===== src/rtl/serial_adder_ctrl.sv =====
// Bit-serial adder controller: steps one full-adder cell over WIDTH cycles,
// LSB first. The operands are latched on an accepted start, the carry is
// kept in a flip-flop, and the sum is assembled in a right-shifting register.
// The result is published with a single-cycle done pulse.
// WIDTH is legal from 1 to 32.
module serial_adder_ctrl #(
  parameter int WIDTH = 8
) (
  input  logic             clk,
  input  logic             rst,
  input  logic             start,
  input  logic [WIDTH-1:0] A,
  input  logic [WIDTH-1:0] B,
  input  logic             Cin,
  output logic             busy,
  output logic             done,
  output logic [WIDTH-1:0] F,
  output logic             Cout,
  output logic             overflow
);

  // One extra counter bit, so the count never wraps inside a legal run.
  localparam int               CW   = $clog2(WIDTH) + 1;
  localparam logic [CW-1:0]    LAST = CW'(WIDTH - 1);

  typedef enum logic [1:0] {
    IDLE,
    RUN,
    DONE
  } state_t;

  state_t           state;
  state_t           state_next;

  logic [WIDTH-1:0] sa;
  logic [WIDTH-1:0] sb;
  logic [WIDTH-1:0] sum_sr;
  logic [WIDTH-1:0] sum_shift;
  logic             c;
  logic [CW-1:0]    cnt;

  logic             s;
  logic             c_next;
  logic             accept;
  logic             last_bit;

  // State register.
  always_ff @(posedge clk or posedge rst) begin
    if (rst) begin
      state <= IDLE;
    end else begin
      // NOTE: sequential state is written with <= so every flop samples
      // its inputs from before the edge, whatever order the blocks run in.
      state <= state_next;
    end
  end

  // Next-state decode and the status outputs derived from the state.
  always_comb begin
    // NOTE: every signal gets a default first so no path through the case
    // leaves one unassigned, which would infer a latch.
    state_next = state;
    busy       = 1'b0;
    done       = 1'b0;
    accept     = 1'b0;
    last_bit   = 1'b0;
    case (state)
      IDLE: begin
        if (start) begin
          accept     = 1'b1;
          state_next = RUN;
        end
      end
      RUN: begin
        busy = 1'b1;
        if (cnt == LAST) begin
          last_bit   = 1'b1;
          state_next = DONE;
        end
      end
      DONE: begin
        busy       = 1'b1;
        done       = 1'b1;
        state_next = IDLE;
      end
      default: begin
        state_next = IDLE;
      end
    endcase
  end

  // The full-adder cell and the sum register with the new bit shifted in at the top.
  always_comb begin
    s         = sa[0] ^ sb[0] ^ c;
    c_next    = (sa[0] & sb[0]) | (c & (sa[0] ^ sb[0]));
    sum_shift = (sum_sr >> 1) | (WIDTH'(s) << (WIDTH - 1));
  end

  // Operand shifters, carry flop, bit counter and the registered results.
  always_ff @(posedge clk or posedge rst) begin
    if (rst) begin
      // NOTE: the datapath registers are few and small, so all of them are
      // cleared. An aborted run then leaves nothing stale behind.
      sa       <= '0;
      sb       <= '0;
      sum_sr   <= '0;
      c        <= 1'b0;
      cnt      <= '0;
      F        <= '0;
      Cout     <= 1'b0;
      overflow <= 1'b0;
    end else begin
      if (accept) begin
        sa     <= A;
        sb     <= B;
        c      <= Cin;
        cnt    <= '0;
        sum_sr <= '0;
      end else if (state == RUN) begin
        sa     <= sa >> 1;
        sb     <= sb >> 1;
        sum_sr <= sum_shift;
        c      <= c_next;
        cnt    <= cnt + 1'b1;
      end
      // On the final bit, c is the carry into the MSB and c_next is the carry out of it.
      if (last_bit) begin
        F        <= sum_shift;
        Cout     <= c_next;
        overflow <= c ^ c_next;
      end
    end
  end

endmodule


===== config.mk =====
export PLATFORM = ihp-sg13g2
export DESIGN_NAME = serial_adder_ctrl
export DESIGN_NICKNAME = d
export VERILOG_FILES = /design/src/rtl/serial_adder_ctrl.sv
export SDC_FILE = /design/constraint.sdc
export NUM_CORES = 1
export LEC_CHECK = 0
export BUFFER_PORTS_ARGS = -buffer_cell sg13g2_buf_2
export CAP_MARGIN = 0
export CELL_PAD_IN_SITES_DETAIL_PLACEMENT = 0
export CELL_PAD_IN_SITES_GLOBAL_PLACEMENT = 1
export CORE_UTILIZATION = 45
export CTS_BUF_LIST = sg13g2_buf_16
export DETAILED_ROUTE_END_ITERATION = 8
export PLACE_DENSITY = 0.87
export SETUP_SLACK_MARGIN = 0.1
export SLEW_MARGIN = 20
export SYNTH_ARGS = -nofsm -noshare
export SYNTH_HDL_FRONTEND = slang
export SYNTH_SLANG_ARGS = --single-unit

===== constraint.sdc =====
create_clock -name clk -period 1.3 [get_ports clk]
set_input_delay 0.26 -clock clk [delete_from_list [all_inputs] [get_ports clk]]
set_output_delay 0.26 -clock clk [all_outputs]
set_load 0.005 [all_outputs]

==> metrics.cfg, run 1 <==
[synth]
synth_seq_cells = 40
yosysTopAreaCell = dfrbpq_1
synthCells = 171
netlist_area_um2 = 3304
synthTopCellsByArea = dfrbpq_1 59%, o21ai_1 12%, mux2_1 6.6%
synth.top_cell.area_share = 0.5932
syn_nets = 191
yosysUniqueCellTypes = 27
ys_warn_count = 1
yosysSeqAreaShare = 0.5932
avgSynthCellArea_um2 = 19.32

[floorplan]
tapCellCount = 0
coreArea_um2 = 7065
die_w_um = 120.7
start_util = 0.4676
io_pins = 32
rows = 22
die_h_um = 120.7
die_area_um2 = 14560

[timing]
period_share = 0.8514
fmaxAchievable_mhz = 903.5
final.setup_skew_ns = 0.001751
hold_viol = 0
setup_tns_ns = 0
fin_crit_ns = 1.107
drv_fanout = 0
grt_setup_unrepaired = no
finalSetupViolations = 0
worst_pin_slew_ns = 0.2129
drv_slew = 0
max_slew_margin = 0.9151

[critical_path]
reg2reg_to = c
critPathMaxStageDelay_ns = 0.21
slowest_stage = dfrbpq_1
cp-end-kind = output pin
endpoint = busy
cp-start-kind = flop
cp.arrival_ns = 0.85
path_class = flop to output pin
crit_path_cell_trace = buf_1, nor2b_2, or2_1, buf_2
critPathLaunch = state[1]
path_buf_inv = 2
worst-r2r-setup-slack_ns = 0.26
r2r_cells = 5
path_delay_family = buffers and inverters
worst_r2r_startpoint = state[0]
crit_required_ns = 1.04
worstPathMaxFanout = 8
crit_cells = 4

[pwr]
net-switching-power_mw = 1.069
power.share.sequential = 0.529
power.share.switching = 0.2167
pwr-share-clk = 0.280
vdd_drop_max_uv = 8312
intPower_mw = 3.863
comb_power_share = 0.192
finalPower_mw = 4.932
power_density_nw_per_um2 = 1219
leakagePower_nw = 217.4

[grt]
grt_max_degree = 9
grt_pass1_wl_um = 8668
grt_util_all_layers = 0.05565
overflow = 0
antenna_found_initial = 0
grt_pass1_vias = 1409

[finish]
post-route-util = 0.5727
drive_gt1_frac = 0.1973
fin_nets = 245
diodes = 0
nFillCells = 370
syn2layout_area_growth_pct = 22.46

[drt]
firstDrtPassIters = 4
drc = 0
vias = 1376
routed_wl_um = 5510
vias_per_cell = 6.170
wl_per_cell_um = 24.71
antenna_left = 0
drt_iter0_drc = 70

[clocking]
clk_path_buf_depth = 2
clock_latency_ns = 0.16
cts_tree = built
post-cts-setup-buffer-count = 0
cts_hold_buf = 0
cts_root_buffer = buf_16
cts_htree_levels = 3
clk_pin_slew_ns = 0.02
clock_sinks = 40
cts_buffers = 9
cts-resized-gates = 0

[flow_run]
drv_cap = 0

[placement]
gp_congestion = 0.4438
dp.final_hpwl_um = 4112
port_buffers = 31

[run_status]
status = completed

[min_path]
hp-class = input pin to flop

[placed cells by master (no fill, tap or decap)]
cell type,synthesis,layout
o21ai_1,44,44
nand2b_2,1,1
a21o_1,2,2
nand3b_1,1,1
nor2b_1,3,3
buf_1,7,24
dfrbpq_1,40,40
xnor2_1,2,2
and2_1,2,2
or3_1,1,1
or2_1,1,1
inv_1,4,4
mux2_1,12,12
nor2_1,2,2
nor2b_2,1,1
nand2_1,15,15
and3_1,1,1
buf_2,2,31
a22oi_1,15,15
a21oi_1,2,2
nand2b_1,4,4
nand3_1,3,3
nor2_2,1,1
buf_16,0,9
a221oi_1,1,1
nor3_2,1,1
[metrics by stage]
step	setup slack [ns]	hold WS, ns	cells	area (um^2)
2_1_floorplan	0.1357	0.2708	171	3304
3_3_place_gp	0.2842	0.2823	214	3638
3_5_place_dp	0.2583	0.2868	214	3638
4_1_cts	0.1796	0.2623	223	4046
5_1_grt	0.1209	0.2762	223	4046
6_report	0.1932	0.2695	223	4046
[state kept, by name, indices dropped and copies added (netlist names)]
name      cells
cnt           4
state         2
F             8
sum_sr        7
Cout          1
sa            8
sb            8
overflow      1
c             1
[Yosys cell counts]
| master | number |
|---|---|
| dfrbpq_1 | 40 |
| buf_2 | 2 |
| nor3_2 | 1 |
| or2_1 | 1 |
| nor2b_1 | 3 |
| nor2_2 | 1 |
| or3_1 | 1 |
| mux2_1 | 12 |
| o21ai_1 | 44 |
| nor2_1 | 2 |
| a21o_1 | 2 |
| nand2_1 | 15 |
| nand2b_1 | 4 |
| and3_1 | 1 |
| nor2b_2 | 1 |
| a221oi_1 | 1 |
| a22oi_1 | 15 |
| inv_1 | 4 |
| a21oi_1 | 2 |
| and2_1 | 2 |
| nand3b_1 | 1 |
| buf_1 | 7 |
| buf_8 | 1 |
| xnor2_1 | 2 |
| nand3_1 | 3 |
| buf_4 | 2 |
| nand2b_2 | 1 |
[power by group through the flow]
stage	Combinational, mW	Sequential, mW	Clock [mW]
finish	0.946	2.61	1.38
global route	1.06	2.65	1.44
CTS	0.951	2.61	1.39
detailed placement	0.937	2.63	0
global placement	0.927	2.61	0
floorplan	0.672	2.55	0
[cells by family (layout without fill, tap and decap cells)]
group                     after synthesis  count (layout)  share of synthesized area
AOI/OAI and AO/OA                      64              64                     0.1877
xor gates and xnor gates                2               2                   0.008788
buffers and inverters                  16              68                    0.04339
and+or+nand+nor                        37              37                     0.1011
muxes                                  12              12                    0.06591
DFF                                    40              40                     0.5932
[worst min-delay path by stage]
stage               cells past startpoint  startpoint  endpoint
floorplan                               2       sb[1]     sb[1]
global placement                        2       sb[5]     sb[5]
detailed placement                      2       sa[1]     sa[1]
CTS                                     3        A[7]     sa[7]
global route                            3        A[7]     sa[7]
finish                                  3        A[7]     sa[7]
[layout make-up]
type | instances | area [um^2] | area share
multi-input cells | 115 | 1201 | 0.2969
flip-flops and latches | 40 | 1960 | 0.4843
clock buffers | 9 | 408.2 | 0.1009
repair buffers | 55 | 455.4 | 0.1126
inverters | 4 | 21.77 | 0.005381
[worst reg2reg max path, stage delays in order, from the launching register on]
cell and delay, ns:
dfrbpq_1 0.24, buf_1 0.17, nor2_2 0.12, buf_1 0.14
a221oi_1 0.18, o21ai_1 0.06
[metal layers]
metal / global-route usage / up-vias / routed length (um)
Metal4: 0 / 0 / 81
Metal5: 0 / - / 0
Metal2: 0.1445 / 606 / 3150
Metal3: 0.08517 / 17 / 2278
Metal1: - / 753 / -
(Power assumes the default switching activity.)
==> run 2, diff against run 1 <==
--- a/config.mk
+++ b/config.mk
@@ -13,6 +13,7 @@
 export CTS_BUF_LIST = sg13g2_buf_16
 export DETAILED_ROUTE_END_ITERATION = 8
 export PLACE_DENSITY = 0.87
+export RECOVER_POWER = 100
 export SETUP_SLACK_MARGIN = 0.1
 export SLEW_MARGIN = 20
 export SYNTH_ARGS = -nofsm -noshare
==> run 2 against run 1 <==
  * First-iteration DRC count fell by 1.4%
  * Maximum frequency fell by 2.0%
  * Global-route usage did not move
  * Wire length fell by 0.45%
  * Design area fell by 0.85%
  * Sequential cell count did not move
  * Critical path depth did not move
  * Clock skew barely moved
  * Core utilization fell by 0.49 points
  * Power fell by 0.92%
  * Via count fell by 0.36%
  * Clock power barely moved
  * Highest routed layer unchanged
==> metrics.cfg, run 2 (same netlist as run 1, synthesis figures left out) <==
[finish]
fin_nets = 245  ; unchanged
layout_commonest_cell = o21ai_1  ; unchanged
nFillCells = 373  ; was 370
diodes = 0  ; unchanged
stdcell_count = 223  ; unchanged
syn2layout_area_growth_pct = 21.42  ; was 22.46%
layout_top_registers = F x8, sa x8, sb x8  ; unchanged
final_cell_mix = 44 x o21ai_1, 40 x dfrbpq_1, 36 x buf_1  ; was 44 x o21ai_1, 40 x dfrbpq_1, 31 x buf_2
drive_gt1_frac = 0.1345  ; was 0.1973

[clocking]
cts_buffers = 9  ; unchanged
clock_sinks = 40  ; unchanged
cts_hold_buf = 0  ; unchanged
post-cts-setup-buffer-count = 0  ; unchanged
clk_path_buf_depth = 2  ; unchanged
cts_htree_levels = 3  ; unchanged
clock_latency_ns = 0.16  ; about the same
cts_tree = built  ; unchanged
cts-resized-gates = 0  ; unchanged
clk_pin_slew_ns = 0.02  ; about the same
cts_root_buffer = buf_16  ; unchanged

[drt]
vias = 1371  ; was 1376
antenna_left = 0  ; unchanged
drt_iter0_drc = 69  ; was 70
wl_per_cell_um = 24.60  ; was 24.71 um
drc = 0  ; unchanged
firstDrtPassIters = 4  ; unchanged
routed_wl_um = 5485  ; was 5510 um
vias_per_cell = 6.148  ; was 6.170

[timing]
grt_setup_unrepaired = no  ; unchanged
setup_ws_ns = 0.1706  ; was 0.1932 ns
period_share = 0.8687  ; was 0.8514
drv_slew = 0  ; unchanged
worst_pin_slew_ns = 0.2128  ; was 0.2129 ns
fmaxAchievable_mhz = 885.5  ; was 903.5 MHz
setup_tns_ns = 0  ; unchanged
max_slew_margin = 0.9151  ; about the same
fin_crit_ns = 1.129  ; was 1.107 ns
timing.hold.ws_ns = 0.2696  ; was 0.2695 ns
hold_viol = 0  ; unchanged
final.setup_skew_ns = 0.001584  ; was 0.001751 ns
finalSetupViolations = 0  ; unchanged
drv_fanout = 0  ; unchanged

[placement]
dp.final_hpwl_um = 4112  ; unchanged
dp_cells = 214  ; unchanged
pre_cts_ws_ns = 0.2583  ; unchanged
gp_congestion = 0.4438  ; unchanged
port_buffers = 31  ; unchanged

[min_path]
hold_end = sa[7]  ; unchanged
hp-start = A[7]  ; unchanged
hp-class = input pin to flop  ; unchanged
hold_path_depth = 3  ; unchanged

[critical_path]
worst-r2r-setup-slack_ns = 0.17  ; was 0.26 ns
cp.arrival_ns = 1.17  ; was 0.85 ns
critPathMaxStageDelay_ns = 0.23  ; was 0.21 ns
path_delay_family = simple AND/OR/NAND/NOR gates  ; was buffers and inverters
slowest_stage = dfrbpq_1  ; unchanged
crit_path_cell_trace = nand2b_1, nor3_1, buf_1, mux2_1  ; was buf_1, nor2b_2, or2_1, buf_2
critPathLaunch = state[0]  ; was state[1]
worstPathMaxFanout = 7  ; was 8
path_class = flop to flop  ; was flop to output pin
path_buf_inv = 1  ; was 2
worst_r2r_startpoint = state[0]  ; unchanged
cp-end-kind = flop  ; was output pin
crit_required_ns = 1.34  ; was 1.04 ns
r2r_cells = 4  ; was 5
reg2reg_to = F[6]  ; was c
cp-start-kind = flop  ; unchanged

[floorplan]
die_h_um = 120.7  ; unchanged
die_area_um2 = 14560  ; unchanged
coreArea_um2 = 7065  ; unchanged
die_w_um = 120.7  ; unchanged
start_util = 0.4676  ; unchanged
rows = 22  ; unchanged
io_pins = 32  ; unchanged
tapCellCount = 0  ; unchanged

[pwr]
vdd_drop_max_uv = 8292  ; was 8312 uV
leakagePower_nw = 218.7  ; was 217.4 nW
power_density_nw_per_um2 = 1218  ; was 1219 nW/um^2

[flow_run]
drv_cap = 0  ; unchanged

[grt]
top_usage_layer = Metal2  ; unchanged
antenna_found_initial = 0  ; unchanged
grt_pass1_vias = 1409  ; unchanged
grt_pass1_wl_um = 8668  ; unchanged
grtUsagemetal3 = 0.08517  ; unchanged
overflow = 0  ; unchanged
grt_max_degree = 9  ; unchanged
grt_util_metal2 = 0.1445  ; unchanged
use_metal4 = 0  ; unchanged
grt_util_all_layers = 0.05565  ; unchanged

[run_status]
status = completed  ; unchanged

## run 2: changes by cell type in the layout (fill, tap and decap cells not counted)
cell      change
nor3_1        +1
buf_2        -12
nor3_2        -1
buf_1        +12
nand2b_2      -1
nand2b_1      +1
## run 2: cell type report
cell class	count	area, um^2	share of cell area
sequential	40	1960	0.4885
multi-input combinational	115	1188	0.2962
timing repair buffer	55	433.6	0.1081
clock buffer	9	408.2	0.1018
inverter	4	21.77	0.005427
## run 2: worst max path at each step
stage	to	slack, ns	cells after the start
finish	F[6]	0.17	4
global route	F[6]	0.09	4
CTS	busy	0.18	4
detailed placement	sum_sr[6]	0.26	5
global placement	sum_sr[6]	0.28	5
floorplan	Cout	0.14	1
## run 2: per-layer routing
metal | wire (um) | part of all wire | vias up
Metal5 | 0 | 0 | -
Metal4 | 92 | 0.017 | 0
Metal3 | 2265 | 0.41 | 18
Metal2 | 3127 | 0.57 | 599
Metal1 | - | - | 754
## run 2: stage by stage
stage	util	area (um^2)	power, mW
floorplan	-	3304	3.224
global placement	0.5149	3638	3.542
detailed placement	0.5149	3638	3.564
CTS	0.5727	4046	4.954
global route	0.5678	4012	5.116
finish	0.5678	4012	4.887
## run 2: worst min-delay path, cell delays in order
cell	delay [ns]
buf_2	0.06
nand3_1	0.04
o21ai_1	0.04
## run 2: report_power, final
part           switching [mW]  internal (mW)
clock                   0.376           1.00
combinational           0.457          0.448
sequential              0.224           2.38
==> run 3, diff against run 2 <==
--- a/config.mk
+++ b/config.mk
@@ -9,10 +9,11 @@
 export CAP_MARGIN = 0
 export CELL_PAD_IN_SITES_DETAIL_PLACEMENT = 0
 export CELL_PAD_IN_SITES_GLOBAL_PLACEMENT = 1
-export CORE_UTILIZATION = 45
+export CORE_MARGIN = 24
+export CORE_UTILIZATION = 41
 export CTS_BUF_LIST = sg13g2_buf_16
 export DETAILED_ROUTE_END_ITERATION = 8
-export PLACE_DENSITY = 0.87
+export PLACE_DENSITY = 0.84
 export RECOVER_POWER = 100
 export SETUP_SLACK_MARGIN = 0.1
 export SLEW_MARGIN = 20
==> constraint.sdc (replaced) <==
create_clock -name clk -period 1 [get_ports clk]
set_input_delay 0.2 -clock clk [delete_from_list [all_inputs] [get_ports clk]]
set_output_delay 0.2 -clock clk [all_outputs]
set_load 0.005 [all_outputs]
==> run 3 against run 2 <==
  * Sequential share of layout area decreased by 2.2 points
  * Cell count increased by 6.3%
  * First-iteration DRC count decreased by 17%
  * Largest power group unchanged
==> metrics.cfg, run 3 (same netlist as run 1, synthesis figures left out) <==
[run_status]
status = completed  ; unchanged

[placement]
postPlaceCellArea_um2 = 3707  ; was 3638 um^2
gp_congestion = 0.4891  ; was 0.4438
dp_cells = 221  ; was 214
dp.final_hpwl_um = 4466  ; was 4112 um
port_buffers = 31  ; unchanged

[flow_run]
drv_cap = 0  ; unchanged

[timing]
drv_slew = 0  ; unchanged
setup_tns_ns = 0  ; unchanged
fmaxAchievable_mhz = 1090  ; was 885.5 MHz
period_share = 0.9172  ; was 0.8687
worst_pin_slew_ns = 0.2305  ; was 0.2128 ns
max_slew_margin = 0.9081  ; was 0.9151
timing.hold.ws_ns = 0.2335  ; was 0.2696 ns
drv_fanout = 0  ; unchanged
fin_crit_ns = 0.9172  ; was 1.129 ns
final.setup_skew_ns = 0.002773  ; was 0.001584 ns
hold_viol = 0  ; unchanged
grt_setup_unrepaired = yes  ; was no
finalSetupViolations = 0  ; unchanged

[critical_path]
slowest_stage = dfrbpq_1  ; unchanged
reg2reg_to = F[6]  ; unchanged
r2r_cells = 4  ; unchanged
cp-end-kind = flop  ; unchanged
cp-start-kind = flop  ; unchanged
worst-r2r-setup-slack_ns = 0.08  ; was 0.17 ns
worst_r2r_startpoint = cnt[0]  ; was state[0]
critPathMaxStageDelay_ns = 0.18  ; was 0.23 ns
critPathLaunch = cnt[0]  ; was state[0]
cp.arrival_ns = 0.95  ; was 1.17 ns
crit_path_cell_trace = nand3_1, nor3_2, buf_2, mux2_1  ; was nand2b_1, nor3_1, buf_1, mux2_1
path_class = flop to flop  ; unchanged
crit_required_ns = 1.04  ; was 1.34 ns
worstPathMaxFanout = 7  ; unchanged

[min_path]
hold_end = sa[7]  ; unchanged
hp-start = A[7]  ; unchanged
hold_path_depth = 3  ; unchanged
hp-class = input pin to flop  ; unchanged

[drt]
drc = 0  ; unchanged
antenna_left = 0  ; unchanged
drt_iter0_drc = 57  ; was 69
firstDrtPassIters = 4  ; unchanged
wl_per_cell_um = 25.41  ; was 24.60 um
routed_wl_um = 6022  ; was 5485 um
vias = 1392  ; was 1371
vias_per_cell = 5.873  ; was 6.148

[finish]
final_area_um2 = 4217  ; was 4012 um^2
diodes = 0  ; unchanged
syn2layout_area_growth_pct = 27.62  ; was 21.42%
final_cell_mix = 44 x o21ai_1, 37 x dfrbpq_1, 37 x buf_1  ; was 44 x o21ai_1, 40 x dfrbpq_1, 36 x buf_1
post-route-util = 0.5403  ; was 0.5678
layout_top_registers = F x8, sa x8, sb x8  ; unchanged
fin_nets = 259  ; was 245
stdcell_count = 237  ; was 223
layout_commonest_cell = o21ai_1  ; unchanged
drive_gt1_frac = 0.2068  ; was 0.1345

[clocking]
cts_hold_buf = 0  ; unchanged
clock_latency_ns = 0.16  ; about the same
clk_path_buf_depth = 2  ; unchanged
cts_root_buffer = buf_16  ; unchanged
clock_sinks = 40  ; unchanged
cts_buffers = 9  ; unchanged
cts_tree = built  ; unchanged
cts_htree_levels = 3  ; unchanged
clk_pin_slew_ns = 0.02  ; about the same

[floorplan]
die_w_um = 137.8  ; was 120.7 um
tapCellCount = 0  ; unchanged
io_pins = 32  ; unchanged
coreArea_um2 = 7804  ; was 7065 um^2
die_area_um2 = 18980  ; was 14560 um^2
rows = 23  ; was 22
start_util = 0.4234  ; was 0.4676
die_h_um = 137.8  ; was 120.7 um

[pwr]
leakagePower_nw = 256.3  ; was 218.7 nW
vdd_drop_max_uv = 8936  ; was 8292 uV
power_density_nw_per_um2 = 1560  ; was 1218 nW/um^2

[grt]
antenna_found_initial = 0  ; unchanged
grt_pass1_wl_um = 9504  ; was 8668 um
overflow = 0  ; unchanged
grt_pass1_vias = 1513  ; was 1409
grt_max_degree = 9  ; unchanged
grt_util_all_layers = 0.04460  ; was 0.05565

==> run 3: cell types whose count changed in the layout (fill, tap and decap cells not counted) <==
| cell | before | now |
|---|---|---|
| nor2_2 | 1 | 2 |
| nor3_1 | 1 | 0 |
| dfrbpq_1 | 40 | 37 |
| buf_1 | 36 | 37 |
| dfrbpq_2 | 0 | 3 |
| nand2b_1 | 5 | 4 |
| nand2b_2 | 0 | 1 |
| buf_8 | 0 | 4 |
| nor2_1 | 2 | 1 |
| buf_2 | 19 | 28 |
| nor3_2 | 0 | 1 |
==> run 3: how the worst max path moves through the flow <==
| stage | to | slack [ns] | depth (start not counted) |
|---|---|---|---|
| finish | F[6] | 0.08 | 4 |
| global route | sum_sr[5] | 0.02 | 4 |
| CTS | F[3] | 0.08 | 5 |
| detailed placement | sa[4] | 0.03 | 5 |
| global placement | sa[1] | 0.05 | 5 |
| floorplan | overflow | 0.1 | 5 |
==> run 3: per-layer routing <==
metal / up-vias / share of wire / GRT usage / wire length [um]
Metal5: - / 0 / 0 / 0
Metal4: 0 / 0.0025 / 0 / 15
Metal3: 4 / 0.40 / 0.06465 / 2426
Metal2: 613 / 0.59 / 0.1205 / 3580
Metal1: 775 / - / - / -
==> run 3: where the power goes <==
part | internal [mW] | switching (mW)
clock | 1.30 | 0.495
sequential | 3.10 | 0.267
combinational | 0.739 | 0.673
total | 5.14 | 1.44
==> run 3: per-stage QoR <==
step,total power [mW],setup slack (ns)
floorplan,4.190,0.09664
global placement,4.667,0.05339
detailed placement,4.698,0.03310
CTS,6.595,0.07799
global route,6.911,0.02042
finish,6.577,0.08281
==> run 3: critical path: cells and delay by family, from the launching register on <==
family	cells	cell delay (ns)
buffers and inverters	1	0.17
DFF	1	0.18
muxes	1	0.18
and+or+nand+nor	2	0.28
==> run 3: final cells by class <==
class	instances	area [um^2]
Fill cell	428	3587
Clock buffer	9	408.2
Inverter	4	21.77
Sequential cell	40	1965
Multi-Input combinational cell	115	1205
Timing Repair Buffer	69	616.9
==> run 3: timing repair <==
item                       in CTS  in global routing
setup endpoints to repair      33                 33
setup buffers                   3                  4
pin swaps                       2                  4
resized for setup              12                 13
